## config.mk

```make
export PLATFORM = asap7
export DESIGN_NAME = pulse_pair_gen
export DESIGN_NICKNAME = d
export VERILOG_FILES = /design/src/rtl/pulse_pair_gen.sv
export SDC_FILE = /design/constraint.sdc
export NUM_CORES = 1
export LEC_CHECK = 0
export ABC_CLOCK_PERIOD_IN_PS = 235
export BUFFER_PORTS_ARGS = -buffer_cell BUFx2_ASAP7_75t_R
export CELL_PAD_IN_SITES_DETAIL_PLACEMENT = 1
export CELL_PAD_IN_SITES_GLOBAL_PLACEMENT = 1
export CORE_MARGIN = 1
export CORE_UTILIZATION = 40
export CORNER = TC
export CTS_BUF_LIST = BUFx4_ASAP7_75t_R
export DETAILED_ROUTE_END_ITERATION = 8
export GPL_ROUTABILITY_DRIVEN = 0
export HOLD_SLACK_MARGIN = 8.0
export PLACE_DENSITY_LB_ADDON = 0.1
export SLEW_MARGIN = 20
export SYNTH_ARGS = -nofsm -noshare
export SYNTH_HDL_FRONTEND = slang
export SYNTH_SLANG_ARGS = --single-unit
```

## constraint.sdc

```tcl
# times in ps, capacitances in fF
create_clock -name clk -period 235 [get_ports clk]
set_input_delay 47 -clock clk [delete_from_list [all_inputs] [get_ports clk]]
set_output_delay 47 -clock clk [all_outputs]
set_load 5 [all_outputs]
```

## src/rtl/pulse_pair_gen.sv

```systemverilog
// rtl/pulse_pair_gen.sv - race-logic encoder: two spike times to one-cycle pulses per gamma window
//
// Purpose:
//   Converts two binary spike times into single-cycle x/y pulse events inside a
//   gamma window of GAMMA_LEN cycles. A time that is invalid or >= GAMMA_LEN is
//   "infinity" and produces no pulse. gamma_done marks the window boundary so the
//   downstream comparator can be cleared between windows.
//
// Ports:
//   clk         in   1   clock
//   rst_b       in   1   asynchronous active-low reset
//   start       in   1   request a window; sampled only in IDLE or DONE
//   x_time      in   WL  spike time for x, sampled with start
//   x_valid     in   1   1 = x_time finite, 0 = infinity
//   y_time      in   WL  spike time for y, sampled with start
//   y_valid     in   1   1 = y_time finite, 0 = infinity
//   x_pulse     out  1   one-cycle x spike (registered)
//   y_pulse     out  1   one-cycle y spike (registered)
//   busy        out  1   high in every RUN cycle
//   gamma_done  out  1   one-cycle pulse in the DONE cycle after the final count
//   cnt         out  WL  current window cycle count

module pulse_pair_gen #(
    parameter int WL        = 3,
    parameter int GAMMA_LEN = 8
) (
    input  logic          clk,
    input  logic          rst_b,
    input  logic          start,
    input  logic [WL-1:0] x_time,
    input  logic          x_valid,
    input  logic [WL-1:0] y_time,
    input  logic          y_valid,
    output logic          x_pulse,
    output logic          y_pulse,
    output logic          busy,
    output logic          gamma_done,
    output logic [WL-1:0] cnt
);

    typedef enum logic [1:0] {
        IDLE = 2'd0,
        RUN  = 2'd1,
        DONE = 2'd2
    } state_t;

    // Window length held one bit wider than cnt so GAMMA_LEN == 2**WL is representable.
    localparam logic [WL:0]   C_GAMMA = (WL+1)'(GAMMA_LEN);
    localparam logic [WL-1:0] C_LAST  = WL'(GAMMA_LEN - 1);

    state_t        r_state;
    logic [WL-1:0] r_x_time;
    logic [WL-1:0] r_y_time;
    // Latched "finite" flags: valid AND inside the window, so infinity is resolved
    // once at sampling time and never re-evaluated mid-window.
    logic          r_x_valid;
    logic          r_y_valid;

    logic [WL-1:0] w_cnt_inc;
    logic          w_x_fin_in;
    logic          w_y_fin_in;
    logic          w_last;

    assign w_cnt_inc  = cnt + WL'(1);
    assign w_x_fin_in = x_valid && ({1'b0, x_time} < C_GAMMA);
    assign w_y_fin_in = y_valid && ({1'b0, y_time} < C_GAMMA);
    assign w_last     = (cnt == C_LAST);

    // Pulses are registered one cycle ahead of the count they belong to, so that
    // x_pulse is high exactly in the RUN cycle where cnt == x_time. A time of 0 is
    // therefore decided on the sampling edge itself, using the raw inputs.
    always_ff @(posedge clk or negedge rst_b) begin
        if (!rst_b) begin
            r_state    <= IDLE;
            cnt        <= '0;
            x_pulse    <= 1'b0;
            y_pulse    <= 1'b0;
            busy       <= 1'b0;
            gamma_done <= 1'b0;
            r_x_time   <= '0;
            r_y_time   <= '0;
            r_x_valid  <= 1'b0;
            r_y_valid  <= 1'b0;
        end else begin
            case (r_state)
                IDLE, DONE: begin
                    gamma_done <= 1'b0;
                    cnt        <= '0;
                    if (start) begin
                        r_state   <= RUN;
                        busy      <= 1'b1;
                        r_x_time  <= x_time;
                        r_y_time  <= y_time;
                        r_x_valid <= w_x_fin_in;
                        r_y_valid <= w_y_fin_in;
                        x_pulse   <= w_x_fin_in && (x_time == '0);
                        y_pulse   <= w_y_fin_in && (y_time == '0);
                    end else begin
                        r_state <= IDLE;
                        busy    <= 1'b0;
                        x_pulse <= 1'b0;
                        y_pulse <= 1'b0;
                    end
                end

                RUN: begin
                    if (w_last) begin
                        r_state    <= DONE;
                        cnt        <= '0;
                        busy       <= 1'b0;
                        gamma_done <= 1'b1;
                        x_pulse    <= 1'b0;
                        y_pulse    <= 1'b0;
                    end else begin
                        cnt     <= w_cnt_inc;
                        x_pulse <= r_x_valid && (r_x_time == w_cnt_inc);
                        y_pulse <= r_y_valid && (r_y_time == w_cnt_inc);
                    end
                end

                default: begin
                    r_state    <= IDLE;
                    cnt        <= '0;
                    busy       <= 1'b0;
                    gamma_done <= 1'b0;
                    x_pulse    <= 1'b0;
                    y_pulse    <= 1'b0;
                end
            endcase
        end
    end

endmodule

```

==> results of run 1 <==
how the worst min path moves through the flow:
stage,cells past startpoint,startpoint,endpoint
after floorplan,0,rst_b,cnt[0]
after CTS,2,rst_b,r_x_time[0]
after global placement,1,rst_b,r_x_valid
after global routing,2,rst_b,r_x_time[0]
after detailed placement,1,rst_b,r_x_time[0]
final,2,rst_b,r_x_time[0]
flip-flops by register name (all words and copies together), names as in the netlist:
signal and flops:
gamma_done 1, y_pulse 1, cnt 3, r_y_valid 1
r_x_valid 1, r_x_time 3, r_state 1, r_y_time 3
x_pulse 1
where the power goes:
group / leakage (nW) / internal [mW] / switching, mW / total (mW)
sequential: 2.51 / 0.118 / 0.0273 / 0.145
combinational: 5.64 / 0.115 / 0.0991 / 0.214
clock: 0.477 / 0.0305 / 0.0231 / 0.0536
area by class of cell:
class	count	area, sq um
fill	192	10.7
sequential	15	5.69
multi-input combinational	40	4.18
timing repair buffer	21	1.57
tap	36	1.05
inverter	16	0.700
tie	15	0.656
clock buffer	4	0.408
what timing repair did:
action | in CTS | in global routing
hold buffers | 1 | 0
setup endpoints to repair | 1 | 0
setup buffers | 1 | 0
hold endpoints to repair | 15 | 0
stage by stage:
stage          instances  cell area [sq um]
2_1_floorplan         88               11.4
3_3_place_gp         141               13.7
3_5_place_dp         141               13.7
4_1_cts              147               14.3
5_1_grt              147               14.3
6_report             147               14.3
cell usage in the layout, fill, tap and decap left out, types with 4 or more instances in the layout:
cell type | Yosys | routed
AND2x2 | 5 | 5
INVx1 | 16 | 16
DFFASRHQNx1 | 15 | 15
XOR2x2 | 4 | 4
AND3x1 | 4 | 4
NOR2x1 | 7 | 7
BUFx4 | 0 | 4
AO21x1 | 7 | 7
TIEHIx1 | 1 | 15
BUFx2 | 1 | 18
kinds of logic after synthesis:
family,after synthesis
and+or+nand+nor,22
DFF,15
other,1
buffers and inverters,18
AOI/OAI and AO/OA,11
xor gates and xnor gates,7
critical path, stage by stage (launching register included):
cell         delay (ps)
DFFASRHQNx1          65
BUFx3                27
INVx1                11
BUFx2                28
layer usage:
layer / wire, um / vias up / part of all wire [%]
M7: 0 / - / 0
M6: 0 / 0 / 0
M5: 9 / 0 / 4.5
M4: 16 / 11 / 8.1
M3: 95 / 29 / 48
M2: 76 / 387 / 38
M1: - / 284 / -
==> summary.md, run 1 <==
| Metric | Value |
|---|---|
| Status | `finished clean` |
| Global route overflow | `0` |
| Fin worst setup slack | `7.43 ps` |
| Critical path endpoint | `cnt[0]` |
| Final Slew Violations | `0` |
| Post-synthesis simple-gate area fraction | `18.2%` |
| DP Worst Slack | `10.0 ps` |
| Core footprint | `24.9 sq um` |
| Crit path from | `cnt[0]` |
| Ys Warns | `1` |
| Die ar. | `51.9 sq um` |
| Synth Area per Inst | `0.146 sq um` |
| Setup Total Neg Slack | `0 ps` |
| Top cell type's share of synthesized area | `52.5%` |
| Boundary Pins | `18` |
| Final Power | `0.413 mW` |
| Post-Syn Area | `10.8 sq um` |
| Clock Latency Late Sink | `49 ps` |
| Period utilisation layout | `96.8%` |
| Hold Violations, Final | `0` |
| Synthesis-stage register bit count | `15` |
| GR Util M3 | `10.8%` |
| Compound-Gate Fraction of Synth Area | `9.83%` |
| Peak supply drop | `0.0105 V` |
| Largest family of logic cells by synthesized area | `simple AND/OR/NAND/NOR gates` |
| Post-DP HPWL | `159 um` |
| CTS tree | `built` |
| Die Span Y | `7.20 um` |
| Post-synthesis adder-cell area fraction | `0%` |
| Via count | `711` |
| Most common cell in the synthesized netlist | `INVx1` |
| FP Rows | `18` |
| Fmax | `4.39 GHz` |
| H-tree depth | `1` |
| Layer with the highest usage | `M2` |
| Fin nets | `123` |
| Grt M4 use | `2.38%` |
| WP data required | `188 ps` |
| Max clock buf depth | `2` |
| Synth area leader | `DFFASRHQNx1` |
| R2R depth | `5` |
| DR iter-0 viols | `11` |
| XOR/XNOR Fraction of Synth Area | `10.6%` |
| First-pass GRT wire length | `351 um` |
| Max_cap viols | `0` |
| Fraction of registers with async set/reset | `100%` |
| Critical path peak fanout | `3` |
| Worst R2R Setup Slack | `9 ps` |
| Post-route minimum period | `228 ps` |
| Syn Inst Count | `74` |
| HP Class | `input port to asynchronous set/reset pin` |
| Slew at the pin with the worst max-slew slack | `65.8 ps` |
| CTS resizes | `0` |
| PortBufs | `17` |
| Final ANT Viol Nets | `0` |
| Leak | `8.63 nW` |
| Initial Util | `43.5%` |
| Post-Route WL | `198 um` |
| Main synth FF type | `DFFASRHQNx1` |
| Die Wd | `7.20 um` |
| Skew final | `2.47 ps` |
| Area Growth Syn to Fin | `31.6%` |
| Share of layout cells above drive strength 1 | `33.3%` |
| Fin util | `57.2%` |
| Crit path DAT | `181 ps` |
| Yosys cell types | `20` |
| Vias in the first global route | `780` |
| Crit. End Element | `output port` |
| First-pass detailed-route iteration total | `2` |
| Gr usage total | `5.44%` |
| Register clock-pin slew on the reported worst setup and hold paths | `19 ps` |
| CTS sink cnt | `15` |
| Vias/cell | `4.84` |
| Critical R2R Capture | `x_pulse` |
| RSZ-0062 raised after global routing | `no` |
| Clk root buf | `BUFx4` |
| Seq/Total Area, Yosys | `52.5%` |
| Slew Limit Headroom | `79.4%` |
| Num CTS Buffers | `3` |
| WHS | `14.7 ps` |
| M2 Usage GRT | `11.4%` |
| Startpoint Class | `register` |
| Synth cell count leaders | `16 x INVx1, 15 x DFFASRHQNx1, 7 x AO21x1, 7 x NOR2x1, 5 x AND2x2` |
| Setup Viol. Count Final | `0` |
| PwrDens | `29000 nW/um^2` |
| DRC | `0` |
| WS Path Type | `register to output port` |
| Routed len/inst | `1.35 um` |
| R2r startpoint | `cnt[0]` |
| Top post-synthesis cells by area | `DFFASRHQNx1 52%, INVx1 6.5%, XOR2x2 5.9%, AO21x1 5.7%, NOR2x1 5.7%` |
| Final antenna diode count | `0` |
| Largest net degree at the start of global routing | `16` |
No activity file was read; power rests on OpenSTA's default activity.
==> inputs of run 2 (changes only) <==
CORE_ASPECT_RATIO = 0.6   (was default)
==> summary.md, run 2 (synthesis results as in run 1) <==
| Metric | Value |
|---|---|
| Hold Violations, Final | `0 (unchanged)` |
| Num CTS Buffers | `3 (unchanged)` |
| Register clock-pin slew on the reported worst setup and hold paths | `18 ps (about the same)` |
| Leak | `8.59 nW (-0.54%)` |
| Boundary Pins | `18 (unchanged)` |
| Power share of the combinational group | `52.1% (+0.2 points)` |
| CTS resizes | `0 (unchanged)` |
| Routed len/inst | `1.35 um (-0.12%)` |
| Global route overflow | `0 (unchanged)` |
| Critical path peak fanout | `4 (+1)` |
| Post-route minimum period | `226 ps (-1.28 ps)` |
| Crit. End Element | `output port` |
| CTS sink cnt | `15 (unchanged)` |
| RSZ-0062 raised after global routing | `no` |
| Sw power | `0.150 mW (about the same)` |
| Max_cap viols | `0 (unchanged)` |
| Reg power frac | `34.9% (-0.2 points)` |
| M2 Wirelength | `80 um (+5.3%)` |
| H-tree depth | `1 (unchanged)` |
| WS Path Type | `register to output port` |
| DR WL M4 | `15 um (-6.3%)` |
| Max clock buf depth | `2 (unchanged)` |
| First-pass GRT wire length | `332 um (-5.4%)` |
| Switching part of the total | `36.1% (-0.15 points)` |
| PortBufs | `17 (unchanged)` |
| Via count | `729 (+2.5%)` |
| FF+latch area | `5.69 sq um (unchanged)` |
| Final ANT Viol Nets | `0 (unchanged)` |
| HP Class | `input port to asynchronous set/reset pin` |
| Largest net degree at the start of global routing | `20 (+4)` |
| Slew Limit Headroom | `73.5% (-6.0 points)` |
| M3 wire len | `80 um (-16%)` |
| Fin nets | `123 (unchanged)` |
| WP data required | `188 ps (about the same)` |
| Vias/cell | `5.24 (+8.4%)` |
| Clock Latency Late Sink | `50 ps (about the same)` |
| Uppermost layer routed | `M5` |
| Peak supply drop | `0.00403 V (-62%)` |
| Die Wd | `8.72 um (+21%)` |
| Period utilisation layout | `96.3% (-0.55 points)` |
| Initial Util | `43.1% (-0.30 points)` |
| Skew final | `2.37 ps (-0.0979 ps)` |
| Setup Viol. Count Final | `0 (unchanged)` |
| CTS tree | `built` |
| FP Rows | `14 (-4)` |
| Setup Total Neg Slack | `0 ps (unchanged)` |
| Clock power frac | `13.0% (about the same)` |
| Area Growth Syn to Fin | `29.5%` |
| Worst R2R Setup Slack | `15 ps (+6 ps)` |
| Gr usage total | `5.20% (-0.23 points)` |
| Placed Area | `13.5 sq um (-1.7%)` |
| Post-Route WL | `187 um (-5.6%)` |
| Share of layout cells above drive strength 1 | `33.3% (unchanged)` |
| Multi-input gate area | `4.18 sq um (unchanged)` |
| Status | `finished clean` |
| Most common cell after layout, fill and taps aside | `BUFx2` |
| Largest regs | `cnt: 3 flops, r_x_time: 3 flops, r_y_time: 3 flops` |
| Final antenna diode count | `0 (unchanged)` |
| R2R depth | `5 (unchanged)` |
| Vias in the first global route | `753 (-3.5%)` |
| Post-DP HPWL | `146 um (-8.4%)` |
| DR iter-0 viols | `2 (-9)` |
| Clk root buf | `BUFx4` |
| Fmax | `4.42 GHz (+0.57%)` |
| Internal cell power | `0.265 mW (+0.64%)` |
| DRC | `0 (unchanged)` |
| PwrDens | `29600 nW/um^2 (+2.1%)` |
| Die ar. | `52.6 sq um (+1.3%)` |
| Die Span Y | `6.03 um (-16%)` |
| Core footprint | `25.1 sq um (+0.70%)` |
| Fin worst setup slack | `8.72 ps (+1.28 ps)` |
| Startpoint Class | `register` |
| Design Area, Final | `14.0 sq um (-1.6%)` |
| Final Power | `0.415 mW (+0.40%)` |
| Layout fillers | `195 (+1.6%)` |
| Final Slew Violations | `0 (unchanged)` |
| Slew at the pin with the worst max-slew slack | `84.9 ps (+19.2 ps)` |
| Crit path DAT | `179 ps (about the same)` |
| First-pass detailed-route iteration total | `2 (unchanged)` |
| DP Worst Slack | `17.7 ps (+7.65 ps)` |
| R2r startpoint | `cnt[0]` |
| Most frequent cells in the layout | `18 x BUFx2, 16 x INVx1, 15 x DFFASRHQNx1, 15 x TIEHIx1` |
| Crit path from | `cnt[1]` |
run 2: worst paths after layout:
kind | end
setup / recovery | cnt[1]
min in group clk | r_y_valid
setup reg to reg | x_pulse
max in group asynchronous | y_pulse
hold reg to reg | cnt[0]
hold / removal | cnt[1]
run 2: what timing repair did:
| action | in CTS | in global routing |
|---|---|---|
| endpoints found under the setup margin | 1 | 0 |
| hold buffers | 1 | 0 |
| setup buffers | 1 | 0 |
| endpoints found under the hold margin | 15 | 0 |
run 2: power by group through the flow:
| stage | logic [mW] | clock network (mW) | registers [mW] |
|---|---|---|---|
| 4_1_cts | 0.217 | 0.0551 | 0.145 |
| 2_1_floorplan | 0.182 | 0 | 0.143 |
| 3_5_place_dp | 0.209 | 0 | 0.149 |
| 3_3_place_gp | 0.208 | 0 | 0.149 |
| 5_1_grt | 0.228 | 0.0575 | 0.147 |
| 6_report | 0.216 | 0.0541 | 0.145 |
run 2: area by class of cell:
class,count,area share (%)
Clock buffer,4,2.91
Inverter,16,4.99
Tap cell,28,5.82
Sequential cell,15,40.5
Timing Repair Buffer,21,11.2
Tie cell,15,4.68
Multi-Input combinational cell,40,29.8
run 2: metal layers:
layer / track usage [%] / vias up
M4: 2.55 / 13
M7: 0 / -
M1: - / 284
M2: 11.7 / 394
M5: 2.87 / 0
M3: 8.69 / 38
M6: 0 / 0
run 2: metrics by stage:
stage                     hold WS [ps]  cells  utilization (%)
after floorplan                   25.8     88                -
after global placement            56.4    133             53.6
after detailed placement          57.1    133             53.6
after CTS                         15.9    139             55.9
after global routing              16.4    139             55.9
final                             15.3    139             55.9
run 2: critical path, cell delays in order (launching register included):
cell	delay, ps
DFFASRHQNx1	76
INVx1	22
BUFx2	31
==> inputs of run 3 (changes only) <==
ABC_AREA = 1   (was default)
==> summary.md, run 3 <==
| Metric | Value |
|---|---|
| Largest net degree at the start of global routing | `16 (-20%)` |
| RSZ-0062 raised after global routing | `no` |
| FP Rows | `15 (+1)` |
| Crit path from | `cnt[0]` |
| PortBufs | `17 (unchanged)` |
| Post-DP HPWL | `172 um (+18%)` |
| Setup Total Neg Slack | `0 ps (unchanged)` |
| CTS sink cnt | `15 (unchanged)` |
| First-pass detailed-route iteration total | `3 (+1)` |
| Startpoint Class | `register` |
| Die Wd | `9.19 um (+5.4%)` |
| Status | `finished clean` |
| HP Class | `input port to asynchronous set/reset pin` |
| Crit. End Element | `output port` |
| Hold Violations, Final | `0 (unchanged)` |
| Slew at the pin with the worst max-slew slack | `68.1 ps (-16.8 ps)` |
| Final ANT Viol Nets | `0 (unchanged)` |
| Max_cap viols | `0 (unchanged)` |
| Peak supply drop | `0.00514 V (+27%)` |
| Post-route minimum period | `227 ps (+0.893 ps)` |
| Post-Route WL | `224 um (+20%)` |
| Register clock-pin slew on the reported worst setup and hold paths | `19 ps (about the same)` |
| Synth cell count leaders | `15 x DFFASRHQNx1, 11 x NOR2x1, 10 x NAND2x1` |
| Synth Area per Inst | `0.144 sq um (-1.6%)` |
| Final Slew Violations | `0 (unchanged)` |
| WP data required | `188 ps (about the same)` |
| Placed Area | `14.8 sq um (+9.8%)` |
| Fin util | `54.3% (-1.5 points)` |
| Delay-heaviest family, CP | `buffers and inverters` |
| Critical path's largest stage delay | `62 ps (-15 ps)` |
| Vias/cell | `5.41 (+3.2%)` |
| WS Path Type | `register to output port` |
| Vias in the first global route | `853 (+13%)` |
| Crit path cell chain | `BUFx6f > INVx4 > BUFx2` |
| R2r startpoint | `cnt[1]` |
| DRC | `0 (unchanged)` |
| Slowest CP cell | `DFFASRHQNx1` |
| WP buf/inv | `3 (+1)` |
| Post-route insts no fill | `155 (+12%)` |
| Period utilisation layout | `96.7% (+0.38 points)` |
| Leak | `10.0 nW (+17%)` |
| Most common cell in the synthesized netlist | `DFFASRHQNx1` |
| Slew Limit Headroom | `78.7% (+5.2 points)` |
| Num CTS Buffers | `3 (unchanged)` |
| Seq/Total Area, Yosys | `45.9% (-6.6 points)` |
| Fin nets | `137 (+11%)` |
| Global route overflow | `0 (unchanged)` |
| Setup Viol. Count Final | `0 (unchanged)` |
| Area Growth Syn to Fin | `26.6%` |
| Main synth FF type | `DFFASRHQNx1` |
| Top post-synthesis cells by area | `DFFASRHQNx1 46%, NOR2x1 7.8%, NAND2x1 7.1%, AO21x1 5.6%, OAI21x1 5.6%` |
| Via count | `839 (+15%)` |
| Gr usage total | `5.21% (+0.0095 points)` |
| H-tree depth | `1 (unchanged)` |
| Boundary Pins | `18 (unchanged)` |
| Syn Inst Count | `86 (+16%)` |
| Initial Util | `42.9% (-0.22 points)` |
| Largest regs | `cnt: 3 flops, r_x_time: 3 flops, r_y_time: 3 flops` |
| Final antenna diode count | `0 (unchanged)` |
| Fraction of registers with async set/reset | `100% (unchanged)` |
| First-pass GRT wire length | `377 um (+14%)` |
| Routed len/inst | `1.45 um (+7.4%)` |
| Die Span Y | `6.31 um (+4.6%)` |
| CTS tree | `built` |
| Skew final | `2.68 ps (+0.314 ps)` |
| Ys Warns | `1 (unchanged)` |
| Synthesis-stage register bit count | `15 (unchanged)` |
| Most frequent cells in the layout | `18 x BUFx2, 15 x DFFASRHQNx1, 15 x TIEHIx1` |
| Fmax | `4.40 GHz (-0.39%)` |
| Synth area leader | `DFFASRHQNx1` |
| Core footprint | `28.9 sq um (+15%)` |
| Critical path peak fanout | `10 (+6)` |
| Top cell type's share of synthesized area | `45.9% (-6.6 points)` |
| Clock Latency Late Sink | `50 ps (about the same)` |
| Yosys cell types | `24 (+20%)` |
| Most common cell after layout, fill and taps aside | `BUFx2` |
| Share of layout cells above drive strength 1 | `32.0% (-1.3 points)` |
| Max clock buf depth | `2 (unchanged)` |
| Die ar. | `58.0 sq um (+10%)` |
| Crit path DAT | `180 ps (about the same)` |
| WHS | `15.0 ps (-0.282 ps)` |
| Cells after DPL | `145 (+9.0%)` |
| Design Area, Final | `15.7 sq um (+12%)` |
| Post-Syn Area | `12.4 sq um (+14%)` |
| DR iter-0 viols | `18 (+16)` |
| Clk root buf | `BUFx4` |
| PwrDens | `29100 nW/um^2 (-1.6%)` |
[run 3: cell count changes in the layout (fill, tap and decap cells not counted), moves of 3 or more]
cell	delta
INVx2	+3
NAND2x1	+9
OAI21x1	+5
INVx1	-8
NOR2x1	+4
AND2x2	-3
[run 3: stage by stage]
stage	worst slack, ps	total power [mW]
6_report	7.82	0.456
3_3_place_gp	24.3	0.387
3_5_place_dp	18.0	0.387
4_1_cts	0.243	0.447
5_1_grt	4.79	0.474
2_1_floorplan	30.8	0.364
[run 3: layer usage]
layer	part of all wire [%]	global-route usage (%)	wire (um)
M6	0	0	0
M4	8.9	2.98	20
M3	45	9.81	100
M2	42	11.2	95
M7	0	0	0
M5	3.6	1.64	8
[run 3: final timing paths]
path | cells after the start | end | slack [ps]
setup / recovery | 3 | cnt[0] | 8
hold / removal | 2 | cnt[1] | 15
setup reg to reg | 6 | y_pulse | 24
hold reg to reg | 1 | cnt[0] | 70
max in group asynchronous | 2 | gamma_done | 201
min in group clk | 2 | r_x_time[1] | 17
[run 3: kinds of logic (layout without fill, tap and decap cells)]
family | count (synthesis) | in the layout | synth area share, %
AO/OA/AOI/OAI | 16 | 16 | 13.2
flip-flops | 15 | 15 | 45.9
XOR/XNOR | 3 | 3 | 4.00
other | 1 | 15 | 0.353
AND/OR/NAND/NOR | 35 | 35 | 27.1
buffers and inverters | 16 | 41 | 9.53
[run 3: power by group]
group          leakage [nW]  internal, mW  switching [mW]
registers              2.49         0.117          0.0278
clock network         0.477        0.0305          0.0246
logic                  7.07         0.114           0.142
[run 3: final cells by class]
type	instances	area [sq um]
clock buffers	4	0.408
fillers	217	13.2
inverters	13	0.685
multi-input cells	54	5.48
flip-flops and latches	15	5.69
well taps	30	0.875
tie cells	15	0.656
repair buffers	24	1.90
[run 3: what timing repair did]
action,CTS,global route
endpoints found under the hold margin,15,0
setup buffers,1,4
gates resized for setup,0,0
hold buffers,1,0
setup endpoints to repair,1,2
